<file path="src/rtl/rv_multicycle_sequencer.sv">
// rtl/rv_multicycle_sequencer.sv - RV32I multi-cycle sequencer FSM; define RV_SEQ_INSTRET_EN for the instret counter
module rv_multicycle_sequencer #(
    parameter int MEM_TIMEOUT = 255,
    parameter int TO_W        = 8
) (
    input  logic        clk,
    input  logic        rst_n,
    input  logic [6:0]  opcode,
    input  logic [2:0]  func3,
    input  logic        branch_taken,
    input  logic        mem_gnt,
    input  logic        mem_rvalid,
    output logic        mem_req,
    output logic        mem_we,
    output logic        mem_addr_sel,
    output logic        ir_we,
    output logic        pc_we,
    output logic        pc_take_target,
    output logic        rf_we,
    output logic        retire,
    output logic        trap,
    output logic [2:0]  state
`ifdef RV_SEQ_INSTRET_EN
    ,
    output logic [31:0] instret
`endif
);

    typedef enum logic [2:0] {
        S_FETCH      = 3'd0,
        S_FETCH_WAIT = 3'd1,
        S_DECODE     = 3'd2,
        S_EXECUTE    = 3'd3,
        S_MEM        = 3'd4,
        S_MEM_WAIT   = 3'd5,
        S_WRITEBACK  = 3'd6,
        S_TRAP       = 3'd7
    } state_t;

    localparam logic [6:0] OPC_LUI    = 7'b0110111;
    localparam logic [6:0] OPC_AUIPC  = 7'b0010111;
    localparam logic [6:0] OPC_JAL    = 7'b1101111;
    localparam logic [6:0] OPC_JALR   = 7'b1100111;
    localparam logic [6:0] OPC_BRANCH = 7'b1100011;
    localparam logic [6:0] OPC_LOAD   = 7'b0000011;
    localparam logic [6:0] OPC_STORE  = 7'b0100011;
    localparam logic [6:0] OPC_OPIMM  = 7'b0010011;
    localparam logic [6:0] OPC_OP     = 7'b0110011;

    state_t          state_q;
    state_t          state_d;
    logic [6:0]      op_q;
    logic [TO_W-1:0] to_cnt;
    logic            to_expired;
    logic            legal;
    logic            in_mem_state;

    logic req_c;
    logic we_c;
    logic sel_c;
    logic ir_we_c;
    logic pc_we_c;
    logic ptt_c;
    logic rf_we_c;
    logic retire_c;

    // to_cnt counts cycles already spent in the current state, so the
    // MEM_TIMEOUT-th cycle is the one where it reads MEM_TIMEOUT-1.
    assign to_expired   = (MEM_TIMEOUT != 0) && (to_cnt == TO_W'(MEM_TIMEOUT - 1));
    assign in_mem_state = (state_q == S_FETCH) || (state_q == S_FETCH_WAIT) ||
                          (state_q == S_MEM)   || (state_q == S_MEM_WAIT);

    // Legality of the instruction presented on opcode/func3 during DECODE
    always_comb begin
        legal = 1'b0;
        case (opcode)
            OPC_LUI, OPC_AUIPC, OPC_JAL, OPC_JALR, OPC_OP, OPC_OPIMM: legal = 1'b1;
            OPC_LOAD:   legal = !((func3 == 3'd3) || (func3 == 3'd6) || (func3 == 3'd7));
            OPC_STORE:  legal = (func3 <= 3'd2);
            OPC_BRANCH: legal = !((func3 == 3'd2) || (func3 == 3'd3));
            default:    legal = 1'b0;
        endcase
    end

    // Next-state and per-state control outputs
    always_comb begin
        state_d  = state_q;
        req_c    = 1'b0;
        we_c     = 1'b0;
        sel_c    = 1'b0;
        ir_we_c  = 1'b0;
        pc_we_c  = 1'b0;
        ptt_c    = 1'b0;
        rf_we_c  = 1'b0;
        retire_c = 1'b0;
        case (state_q)
            S_FETCH: begin
                req_c = 1'b1;
                if (mem_gnt)         state_d = S_FETCH_WAIT;
                else if (to_expired) state_d = S_TRAP;
            end
            S_FETCH_WAIT: begin
                if (mem_rvalid) begin
                    ir_we_c = 1'b1;
                    state_d = S_DECODE;
                end else if (to_expired) begin
                    state_d = S_TRAP;
                end
            end
            S_DECODE: begin
                state_d = legal ? S_EXECUTE : S_TRAP;
            end
            S_EXECUTE: begin
                if (op_q == OPC_BRANCH) begin
                    pc_we_c  = 1'b1;
                    ptt_c    = branch_taken;
                    retire_c = 1'b1;
                    state_d  = S_FETCH;
                end else if ((op_q == OPC_LOAD) || (op_q == OPC_STORE)) begin
                    state_d = S_MEM;
                end else begin
                    state_d = S_WRITEBACK;
                end
            end
            S_MEM: begin
                req_c = 1'b1;
                sel_c = 1'b1;
                we_c  = (op_q == OPC_STORE);
                if (mem_gnt)         state_d = S_MEM_WAIT;
                else if (to_expired) state_d = S_TRAP;
            end
            S_MEM_WAIT: begin
                if (mem_rvalid) begin
                    if (op_q == OPC_STORE) begin
                        pc_we_c  = 1'b1;
                        retire_c = 1'b1;
                        state_d  = S_FETCH;
                    end else begin
                        state_d = S_WRITEBACK;
                    end
                end else if (to_expired) begin
                    state_d = S_TRAP;
                end
            end
            S_WRITEBACK: begin
                rf_we_c  = 1'b1;
                pc_we_c  = 1'b1;
                ptt_c    = (op_q == OPC_JAL) || (op_q == OPC_JALR);
                retire_c = 1'b1;
                state_d  = S_FETCH;
            end
            S_TRAP: begin
                state_d = S_TRAP;
            end
            default: begin
                state_d = S_TRAP;
            end
        endcase
    end

    // State register
    always_ff @(posedge clk or negedge rst_n) begin
        if (!rst_n) state_q <= S_FETCH;
        else        state_q <= state_d;
    end

    // Opcode latch: later states must not depend on the IR staying put
    always_ff @(posedge clk or negedge rst_n) begin
        if (!rst_n)                    op_q <= '0;
        else if (state_q == S_DECODE)  op_q <= opcode;
    end

    // Memory-wait timeout counter, restarted on every state change
    always_ff @(posedge clk or negedge rst_n) begin
        if (!rst_n)                  to_cnt <= '0;
        else if (state_d != state_q) to_cnt <= '0;
        else if (in_mem_state)       to_cnt <= to_cnt + 1'b1;
    end

`ifdef RV_SEQ_INSTRET_EN
    // Retired-instruction counter, wraps naturally at 2^32
    always_ff @(posedge clk or negedge rst_n) begin
        if (!rst_n)        instret <= '0;
        else if (retire_c) instret <= instret + 32'd1;
    end
`endif

    // Outputs are held low for the whole time reset is asserted
    assign mem_req        = rst_n & req_c;
    assign mem_we         = rst_n & we_c;
    assign mem_addr_sel   = rst_n & sel_c;
    assign ir_we          = rst_n & ir_we_c;
    assign pc_we          = rst_n & pc_we_c;
    assign pc_take_target = rst_n & ptt_c;
    assign rf_we          = rst_n & rf_we_c;
    assign retire         = rst_n & retire_c;
    assign trap           = rst_n & (state_q == S_TRAP);
    assign state          = state_q;

endmodule

</file>
<file path="config.mk">
export PLATFORM = ihp-sg13g2
export DESIGN_NAME = rv_multicycle_sequencer
export DESIGN_NICKNAME = d
export VERILOG_FILES = /design/src/rtl/rv_multicycle_sequencer.sv
export SDC_FILE = /design/constraint.sdc
export NUM_CORES = 1
export LEC_CHECK = 0
export BUFFER_PORTS_ARGS = -buffer_cell sg13g2_buf_4
export CAP_MARGIN = 0
export CORE_AREA = 22 22 85 88
export CTS_CLUSTER_DIAMETER = 150
export CTS_CLUSTER_SIZE = 8
export DETAILED_ROUTE_END_ITERATION = 10
export DIE_AREA = 0 0 107 110
export PLACE_DENSITY_LB_ADDON = 0.08
export SLEW_MARGIN = 10
export SYNTH_ARGS = -nofsm -noshare
export SYNTH_HDL_FRONTEND = slang
export SYNTH_SLANG_ARGS = --single-unit
</file>
<file path="constraint.sdc">
create_clock -name clk -period 2.8 [get_ports clk]
set_clock_uncertainty 0.15 [all_clocks]
set_input_delay 0 -clock clk [delete_from_list [all_inputs] [get_ports clk]]
set_output_delay 0 -clock clk [all_outputs]
set_load 0.03 [all_outputs]
</file>
==> key figures, run 1 <==
Setup path
  – Critical path required time: 2.65 ns
  – Crit end category: output pin
  – Slowest stage delay, CP: 0.26 ns
  – Startpoint types: register
  – Critical path's most frequent cell: buf_1
  – Crit path max fanout: 7
  – Critical path class: reg -> out
  – Slowest cell on the critical path: nor2b_1
  – Crit path arrival time: 1.49 ns
  – Reg2reg path depth: 6
  – Crit-path cells: buf_1 > buf_1 > nor2b_1 > nand4_1 > a21oi_1 > buf_4
  – RR Startpoint: state[1]$_DFF_PN0_
  – Crit path launch: state[1]$_DFF_PN0_

STA
  – Slew Viols, Final: 0
  – Setup TNS: 0 ns
  – Fmax: 610 MHz
  – RSZ-0062 raised after global routing: false
  – Final Hold Viols: 0
  – Fin crit share: 0.586
  – Pins over their fanout limit: 0
  – Final setup viols: 0
  – Minimum clock period: 1.64 ns
  – Relative slew slack: 0.847
  – Worst slew pin tran: 0.383 ns

Drt
  – Vias: 1154
  – Post-DRT Antenna Nets: 0
  – DRT iter0 DRCs: 77
  – Pre-antenna DRT Iters: 4
  – Total Wirelength: 4.59 mm
  – Vias per std cell: 6.31
  – # DRC: 0
  – Routed WL per cell: 25.1 um

Floorplan
  – Die width: 107 um
  – Initial core utilization: 0.518
  – Row count: 17
  – Io pins: 27
  – DIE HEIGHT: 110 um
  – Die ar.: 0.0118 mm^2
  – TAP cells: 0
  – Total core area: 0.00404 mm^2

Status
  – Outcome: complete, no violations

Finish
  – Area Growth Syn to Fin: 27.9%
  – Antenna diodes: 0
  – Proportion of layout cells with a drive suffix above 1: 0.197
  – Fin nets: 198
  – Fin cells: 183

Clock network
  – H-tree depth: 2
  – Clock Tree Root: buf_2
  – CTS tree: built
  – # clock sinks: 18
  – Post-CTS setup buffer count: 0
  – CTS Buffer Depth: 2
  – CTS Buf Count: 5
  – Skew-Pair Late Insertion Delay: 0.19 ns
  – Worst-path clk slew: 0.06 ns

Synthesis
  – Count leader, synth: dfrbpq_1
  – Most used DFF post-synth: dfrbpq_1
  – Simple-gate share of the synthesized area: 0.299
  – Ranking of synthesized cells by area: dfrbpq_1 42%, mux2_1 6.1%, nor3_1 5.2%, o21ai_1 4.8%, nor2_1 4.2%
  – Top cell type's share of synthesized area: 0.422
  – Net Count, Synth: 152
  – Post-Syn Area: 0.00209 mm^2
  – Yosys warning total: 1
  – Number of library cell types mapped by synthesis: 31
  – Register bit total from synthesis: 18
  – Syn_area_per_cell: 15.3 um^2
  – Sequential area share after synthesis: 0.422
  – Largest family of logic cells by synthesized area: simple AND/OR/NAND/NOR gates
  – Compound-gate portion of the synthesized area: 0.105
  – Xor/xnor share of the synthesized area: 0.0486
  – Multiplexer area fraction after synthesis: 0.0607
  – Yosys top cell by area: dfrbpq_1
  – Gate Count Post-Synth: 137
  – Synth cell count leaders: 18 x dfrbpq_1, 12 x nor2_1, 12 x nor3_1, 11 x nand2_1, 11 x o21ai_1

GRT
  – First-pass GRT wire length: 7.17 mm
  – Total congestion overflow: 0
  – Initial antenna violation count: 0
  – Gr usage total: 0.0567
  – Pin count of the biggest net entering global routing: 9
  – Number of global-route vias before repair: 1129

Power
  – PD cells: 383 mW/mm^2
  – Worst vdd rail ir drop: 2.85 mV
  – Leakage: 99.9 nW

Job
  – Max_cap viols: 0

Hold path
  – Worst Hold Path Cells: 5
  – HP Class: in -> reg
  – Worst hold start: func3[1]

Placement
  – Final GP Congestion: 0.509
  – Port bufs: 26
  – DP HPWL: 3.43 mm
  – Dpl cells: 166
==> registers in the layout (all words and copies together), names as in the netlist <==
register,flops
to_cnt,8
state,3
op_q,7
==> final timing paths <==
kind                                       end  slack, ns
min                         state[2]$_DFF_PN0_       0.04
max reg2reg                 state[0]$_DFF_PN0_       1.17
min reg2reg                op_q[3]$_DFFE_PN0P_       0.17
max                                      pc_we       1.16
max in group asynchronous   state[0]$_DFF_PN0_       1.80
min in group asynchronous  op_q[0]$_DFFE_PN0P_       0.23
==> cell type report <==
| class | instances | area, um^2 |
|---|---|---|
| clock buffer | 5 | 45.4 |
| clock inverter | 2 | 10.9 |
| fill | 212 | 1360 |
| inverter | 9 | 50.8 |
| multi-input combinational | 103 | 1070 |
| sequential | 18 | 882 |
| timing repair buffer | 46 | 613 |
==> layer usage <==
| layer | up-vias | GRT usage | wire, um |
|---|---|---|---|
| Metal1 | 583 | - | - |
| Metal2 | 524 | 0.152 | 2470 |
| Metal3 | 47 | 0.0806 | 1850 |
| Metal4 | 0 | 0.00204 | 274 |
| Metal5 | - | 0 | 0 |
==> power by group <==
group,internal [W],switching [W],total [W]
Sequential,0.000462,0.0000556,0.000518
Clock,0.0000376,0.0000563,0.0000940
Combinational,0.000190,0.000223,0.000413
Total,0.000689,0.000335,0.00102
==> worst max-delay path, delay by kind of cell (launching register included) <==
family          cells  cell delay [ns]
buf+inv             3             0.47
compound gates      1             0.14
flops               1             0.23
simple gates        2             0.47
==> through the flow <==
stage	total power [W]	instance area (um^2)	utilization	worst slack, ns	hold slack (ns)
finish	0.00102	2680	0.662	1.16	0.0366
global route	0.00108	2680	0.662	0.974	0.0520
CTS	0.00102	2680	0.662	1.15	0.0327
detailed placement	0.000908	2460	0.608	1.33	0.0353
global placement	0.000901	2460	0.608	1.38	0.0262
floorplan	0.000801	2090	-	1.52	-0.0544
==> logic make-up after synthesis <==
| family | after synthesis |
|---|---|
| AO/OA/AOI/OAI | 22 |
| buffers and inverters | 16 |
| flip-flops | 18 |
| XOR/XNOR | 7 |
| AND/OR/NAND/NOR | 67 |
| multiplexers | 7 |
==> placed cells by master (no fill, tap or decap) <==
cell and count:
nor4_1 1, nor2_2 1, o21ai_1 11, nand2_1 11, nor2b_2 2, dlygate4sd3_1 10, dfrbpq_1 18, and3_1 4
nand3b_1 3, nand4_1 6, mux2_1 7, or2_1 1, a221oi_1 2, xor2_1 3, nor2_1 12, and2_1 1
a22oi_1 3, xnor2_1 4, nand3_1 4, nor3_1 12, nor3_2 1, nand2b_1 4, inv_1 10, and4_1 1
nor2b_1 3, buf_2 5, buf_4 26, a21o_1 1, inv_2 1, a21oi_1 5, buf_1 10
==> repair_timing <==
action,in CTS,in global routing
hold buffers,10,0
endpoints found under the hold margin,12,0
resized for setup,0,0
Note: power is estimated with default switching activity, not from simulation.
==> run 2: changes to the inputs <==
ABC_AREA = 1   (was unset)
clock period = 1.6 ns   (was 2.8 ns; I/O delays follow)
==> run 2 against run 1 <==
Compared with the run above: synthesized cell count is 18% higher; area after synthesis is 0.35% higher; combinational power shrank 86%; routed wire length shrank 11%; flip-flop and latch count stayed put; worst setup slack worse by 0.99 ns; first-iteration DRC count down 44%; clock power increased by 79%; register-to-register slack worse by 0.99 ns; critical endpoint is now retire; highest routed layer unchanged.
==> key figures, run 2 <==
GRT
  – First-pass GRT wire length: 7.01 mm (was 7.17 mm)
  – Gr usage total: 0.0542 (was 0.0567)
  – Number of global-route vias before repair: 1174 (was 1129)
  – Total congestion overflow: 0 (unchanged)
  – Initial antenna violation count: 0 (unchanged)
  – Pin count of the biggest net entering global routing: 9 (unchanged)

Synthesis
  – Post-Syn Area: 0.00210 mm^2 (was 0.00209 mm^2)
  – Synth cell count leaders: 34 x nand2_1, 20 x inv_1, 18 x dfrbpq_1, 17 x nor2_1, 14 x nor3_1 (was 18 x dfrbpq_1, 12 x nor2_1, 12 x nor3_1, 11 x nand2_1, 11 x o21ai_1)
  – Yosys top cell by area: dfrbpq_1 (unchanged)
  – Top cell type's share of synthesized area: 0.420 (was 0.422)
  – Yosys warning total: 1 (unchanged)
  – Most used DFF post-synth: dfrbpq_1 (unchanged)
  – Count leader, synth: nand2_1 (was dfrbpq_1)
  – Net Count, Synth: 176 (was 152)
  – Syn_area_per_cell: 13.0 um^2 (was 15.3 um^2)
  – Ranking of synthesized cells by area: dfrbpq_1 42%, nand2_1 12%, nor3_1 6.1%, nor2_1 5.9%, inv_1 5.2% (was dfrbpq_1 42%, mux2_1 6.1%, nor3_1 5.2%, o21ai_1 4.8%, nor2_1 4.2%)
  – Register bit total from synthesis: 18 (unchanged)
  – Sequential area share after synthesis: 0.420 (was 0.422)
  – Gate Count Post-Synth: 161 (was 137)
  – Number of library cell types mapped by synthesis: 22 (was 31)

Placement
  – Port bufs: 26 (unchanged)
  – Final GP Congestion: 0.524 (was 0.509)
  – DP HPWL: 3.30 mm (was 3.43 mm)
  – Dpl cells: 189 (was 166)

Setup path
  – RR Startpoint: state[2]$_DFF_PN0_ (was state[1]$_DFF_PN0_)
  – Crit path to: retire (was pc_we)
  – Reg2reg path depth: 9 (was 6)
  – Crit path arrival time: 1.28 ns (was 1.49 ns)
  – Critical path class: reg -> out (unchanged)
  – Critical path required time: 1.45 ns (was 2.65 ns)
  – Crit end category: output pin (unchanged)
  – Worst r2r dst: to_cnt[2]$_DFFE_PN0P_ (was state[0]$_DFF_PN0_)
  – Crit path launch: op_q[2]$_DFFE_PN0P_ (was state[1]$_DFF_PN0_)
  – Startpoint types: register (unchanged)
  – Flop2flop setup slack: 0.18 ns (was 1.17 ns)
  – Crit path max fanout: 5 (was 7)

STA
  – Fin crit share: 0.892
  – Fmax: 701 MHz
  – Final setup viols: 0 (unchanged)
  – Pins over their fanout limit: 0 (unchanged)
  – Setup TNS: 0 ns (unchanged)
  – RSZ-0062 raised after global routing: false (unchanged)
  – Final Hold Viols: 0 (unchanged)
  – Minimum clock period: 1.43 ns
  – Slew Viols, Final: 0 (unchanged)
  – Relative slew slack: 0.910 (was 0.847)
  – Worst slew pin tran: 0.225 ns (was 0.383 ns)

Drt
  – Metal3 routed WL: 1.72 mm (was 1.85 mm)
  – Vias per std cell: 5.48 (was 6.31)
  – Total Wirelength: 4.10 mm (was 4.59 mm)
  – Post-DRT Antenna Nets: 0 (unchanged)
  – DRT iter0 DRCs: 43 (was 77)
  – # DRC: 0 (unchanged)
  – WL Metal4: 52 um (was 274 um)
  – Routed WL per cell: 19.9 um (was 25.1 um)
  – Vias: 1129 (was 1154)
  – Pre-antenna DRT Iters: 4 (unchanged)
  – DRT Metal2 WL: 2.33 mm (was 2.47 mm)

Clock network
  – CTS tree: built (unchanged)
  – H-tree depth: 2 (unchanged)
  – Worst-path clk slew: 0.06 ns (about the same)
  – CTS Buf Count: 5 (unchanged)
  – Post_cts resized: 0 (unchanged)
  – Post-CTS setup buffer count: 0 (unchanged)
  – CTS Buffer Depth: 2 (unchanged)
  – Skew-Pair Late Insertion Delay: 0.19 ns (about the same)
  – # clock sinks: 18 (unchanged)
  – Clock Tree Root: buf_2 (unchanged)

Power
  – Switching power: 0.000124 W (was 0.000335 W)
  – Seq pwr share: 0.716 (was 0.505)
  – Internal power: 0.000669 W (was 0.000689 W)
  – Combinational power share: 0.072 (was 0.403)
  – PD cells: 296 mW/mm^2 (was 383 mW/mm^2)
  – Worst vdd rail ir drop: 12.1 mV (was 2.85 mV)
  – Switching portion of total power: 0.156 (was 0.327)
  – Leakage: 102 nW (was 99.9 nW)
  – Clk pwr share: 0.212 (was 0.092)

Finish
  – Footprint of the multi-input gates: 0.00103 mm^2 (was 0.00107 mm^2)
  – Commonest non-fill, non-tap cell in the layout: nand2_1 (was buf_4)
  – Antenna diodes: 0 (unchanged)
  – Proportion of layout cells with a drive suffix above 1: 0.180 (was 0.197)
  – Commonest cells after routing, fill and taps aside: 34 x nand2_1, 26 x buf_4, 22 x inv_1 (was 26 x buf_4, 18 x dfrbpq_1, 12 x nor2_1, 12 x nor3_1)
  – Fin nets: 221 (was 198)
  – Fill count: 207 (was 212)
  – Reg with most FFs: to_cnt (unchanged)
  – Fin util: 0.663 (was 0.662)
  – Area Growth Syn to Fin: 27.6% (was 27.9%)
  – Max reg flops: 8 (unchanged)
  – Flip-flop and latch area: 882 um^2 (unchanged)
  – Fin cells: 206 (was 183)

Floorplan
  – Row count: 17 (unchanged)
  – Die width: 107 um (unchanged)
  – TAP cells: 0 (unchanged)
  – Total core area: 0.00404 mm^2 (unchanged)
  – Die ar.: 0.0118 mm^2 (unchanged)
  – DIE HEIGHT: 110 um (unchanged)
  – Io pins: 27 (unchanged)
  – Initial core utilization: 0.520 (was 0.518)

Hold path
  – Worst hold start: func3[2] (was func3[1])
  – HP Class: in -> reg (unchanged)

Job
  – Max_cap viols: 0 (unchanged)

Status
  – Outcome: complete, no violations (unchanged)
==> run 2: cell types whose count changed after synthesis, sizes merged, moves of 3 or more <==
cell,delta
a21oi,+7
a22oi,-3
and3,-3
buf,-3
inv,+13
mux2,-7
nand2,+25
nand3,+8
nand4,-5
nor2,+4
nor2b,-5
o21ai,-4
==> run 2: layer usage <==
metal | GRT usage | share of wire
Metal2 | 0.144 | 0.57
Metal3 | 0.0796 | 0.42
Metal4 | 0 | 0.013
Metal5 | 0 | 0
==> run 2: worst min path at each step <==
stage               depth (start not counted)                  end  slack [ns]
floorplan                                   0  op_q[0]$_DFFE_PN0P_       -0.05
global placement                            3  op_q[5]$_DFFE_PN0P_        0.02
detailed placement                          3  op_q[5]$_DFFE_PN0P_        0.03
CTS                                         7   state[2]$_DFF_PN0_        0.09
global route                                6   state[2]$_DFF_PN0_        0.12
finish                                      7   state[2]$_DFF_PN0_        0.08
==> run 2: stage by stage <==
stage          worst slack, ns  total power, W  cell area, um^2  hold slack [ns]
6_report                 0.173        0.000793             2680           0.0845
5_1_grt                0.00635        0.000820             2680            0.116
2_1_floorplan            0.284        0.000587             2100          -0.0530
3_3_place_gp             0.269        0.000618             2460           0.0246
4_1_cts                  0.182        0.000797             2680           0.0874
3_5_place_dp             0.225        0.000619             2460           0.0262
==> run 2: logic make-up after synthesis <==
| logic type | after synthesis | share of synthesized area |
|---|---|---|
| AOI/OAI and AO/OA | 19 | 0.0847 |
| DFF | 18 | 0.420 |
| buffers and inverters | 26 | 0.0882 |
| xor gates and xnor gates | 6 | 0.0415 |
| and+or+nand+nor | 92 | 0.366 |
==> run 2: what timing repair did <==
action,in CTS,in global routing
endpoints found under the hold margin,14,0
endpoints found under the setup margin,0,0
hold buffers,10,0
==> run 2: layout make-up <==
cell class	count	share of cell area
clock buffers	5	0.0169
clock inverters	2	0.00407
inverters	22	0.0461
multi-input cells	117	0.386
flip-flops and latches	18	0.329
repair buffers	42	0.218
==> run 2: power by group through the flow <==
| stage | clock network [W] | registers [W] | logic, W |
|---|---|---|---|
| 6_report | 0.000168 | 0.000568 | 0.0000569 |
| 3_3_place_gp | 0 | 0.000577 | 0.0000411 |
| 2_1_floorplan | 0 | 0.000577 | 0.00000999 |
| 4_1_cts | 0.000173 | 0.000568 | 0.0000572 |
| 5_1_grt | 0.000192 | 0.000566 | 0.0000615 |
| 3_5_place_dp | 0 | 0.000577 | 0.0000419 |
==> run 2: critical path: stages, from the launching register on <==
cell	delay, ns
dfrbpq_1	0.18
inv_1	0.05
nand2_1	0.05
nor2_1	0.16
nand2_1	0.09
inv_1	0.05
nand2_1	0.05
a21oi_1	0.10
nand3_1	0.09
a21oi_1	0.12
buf_4	0.15
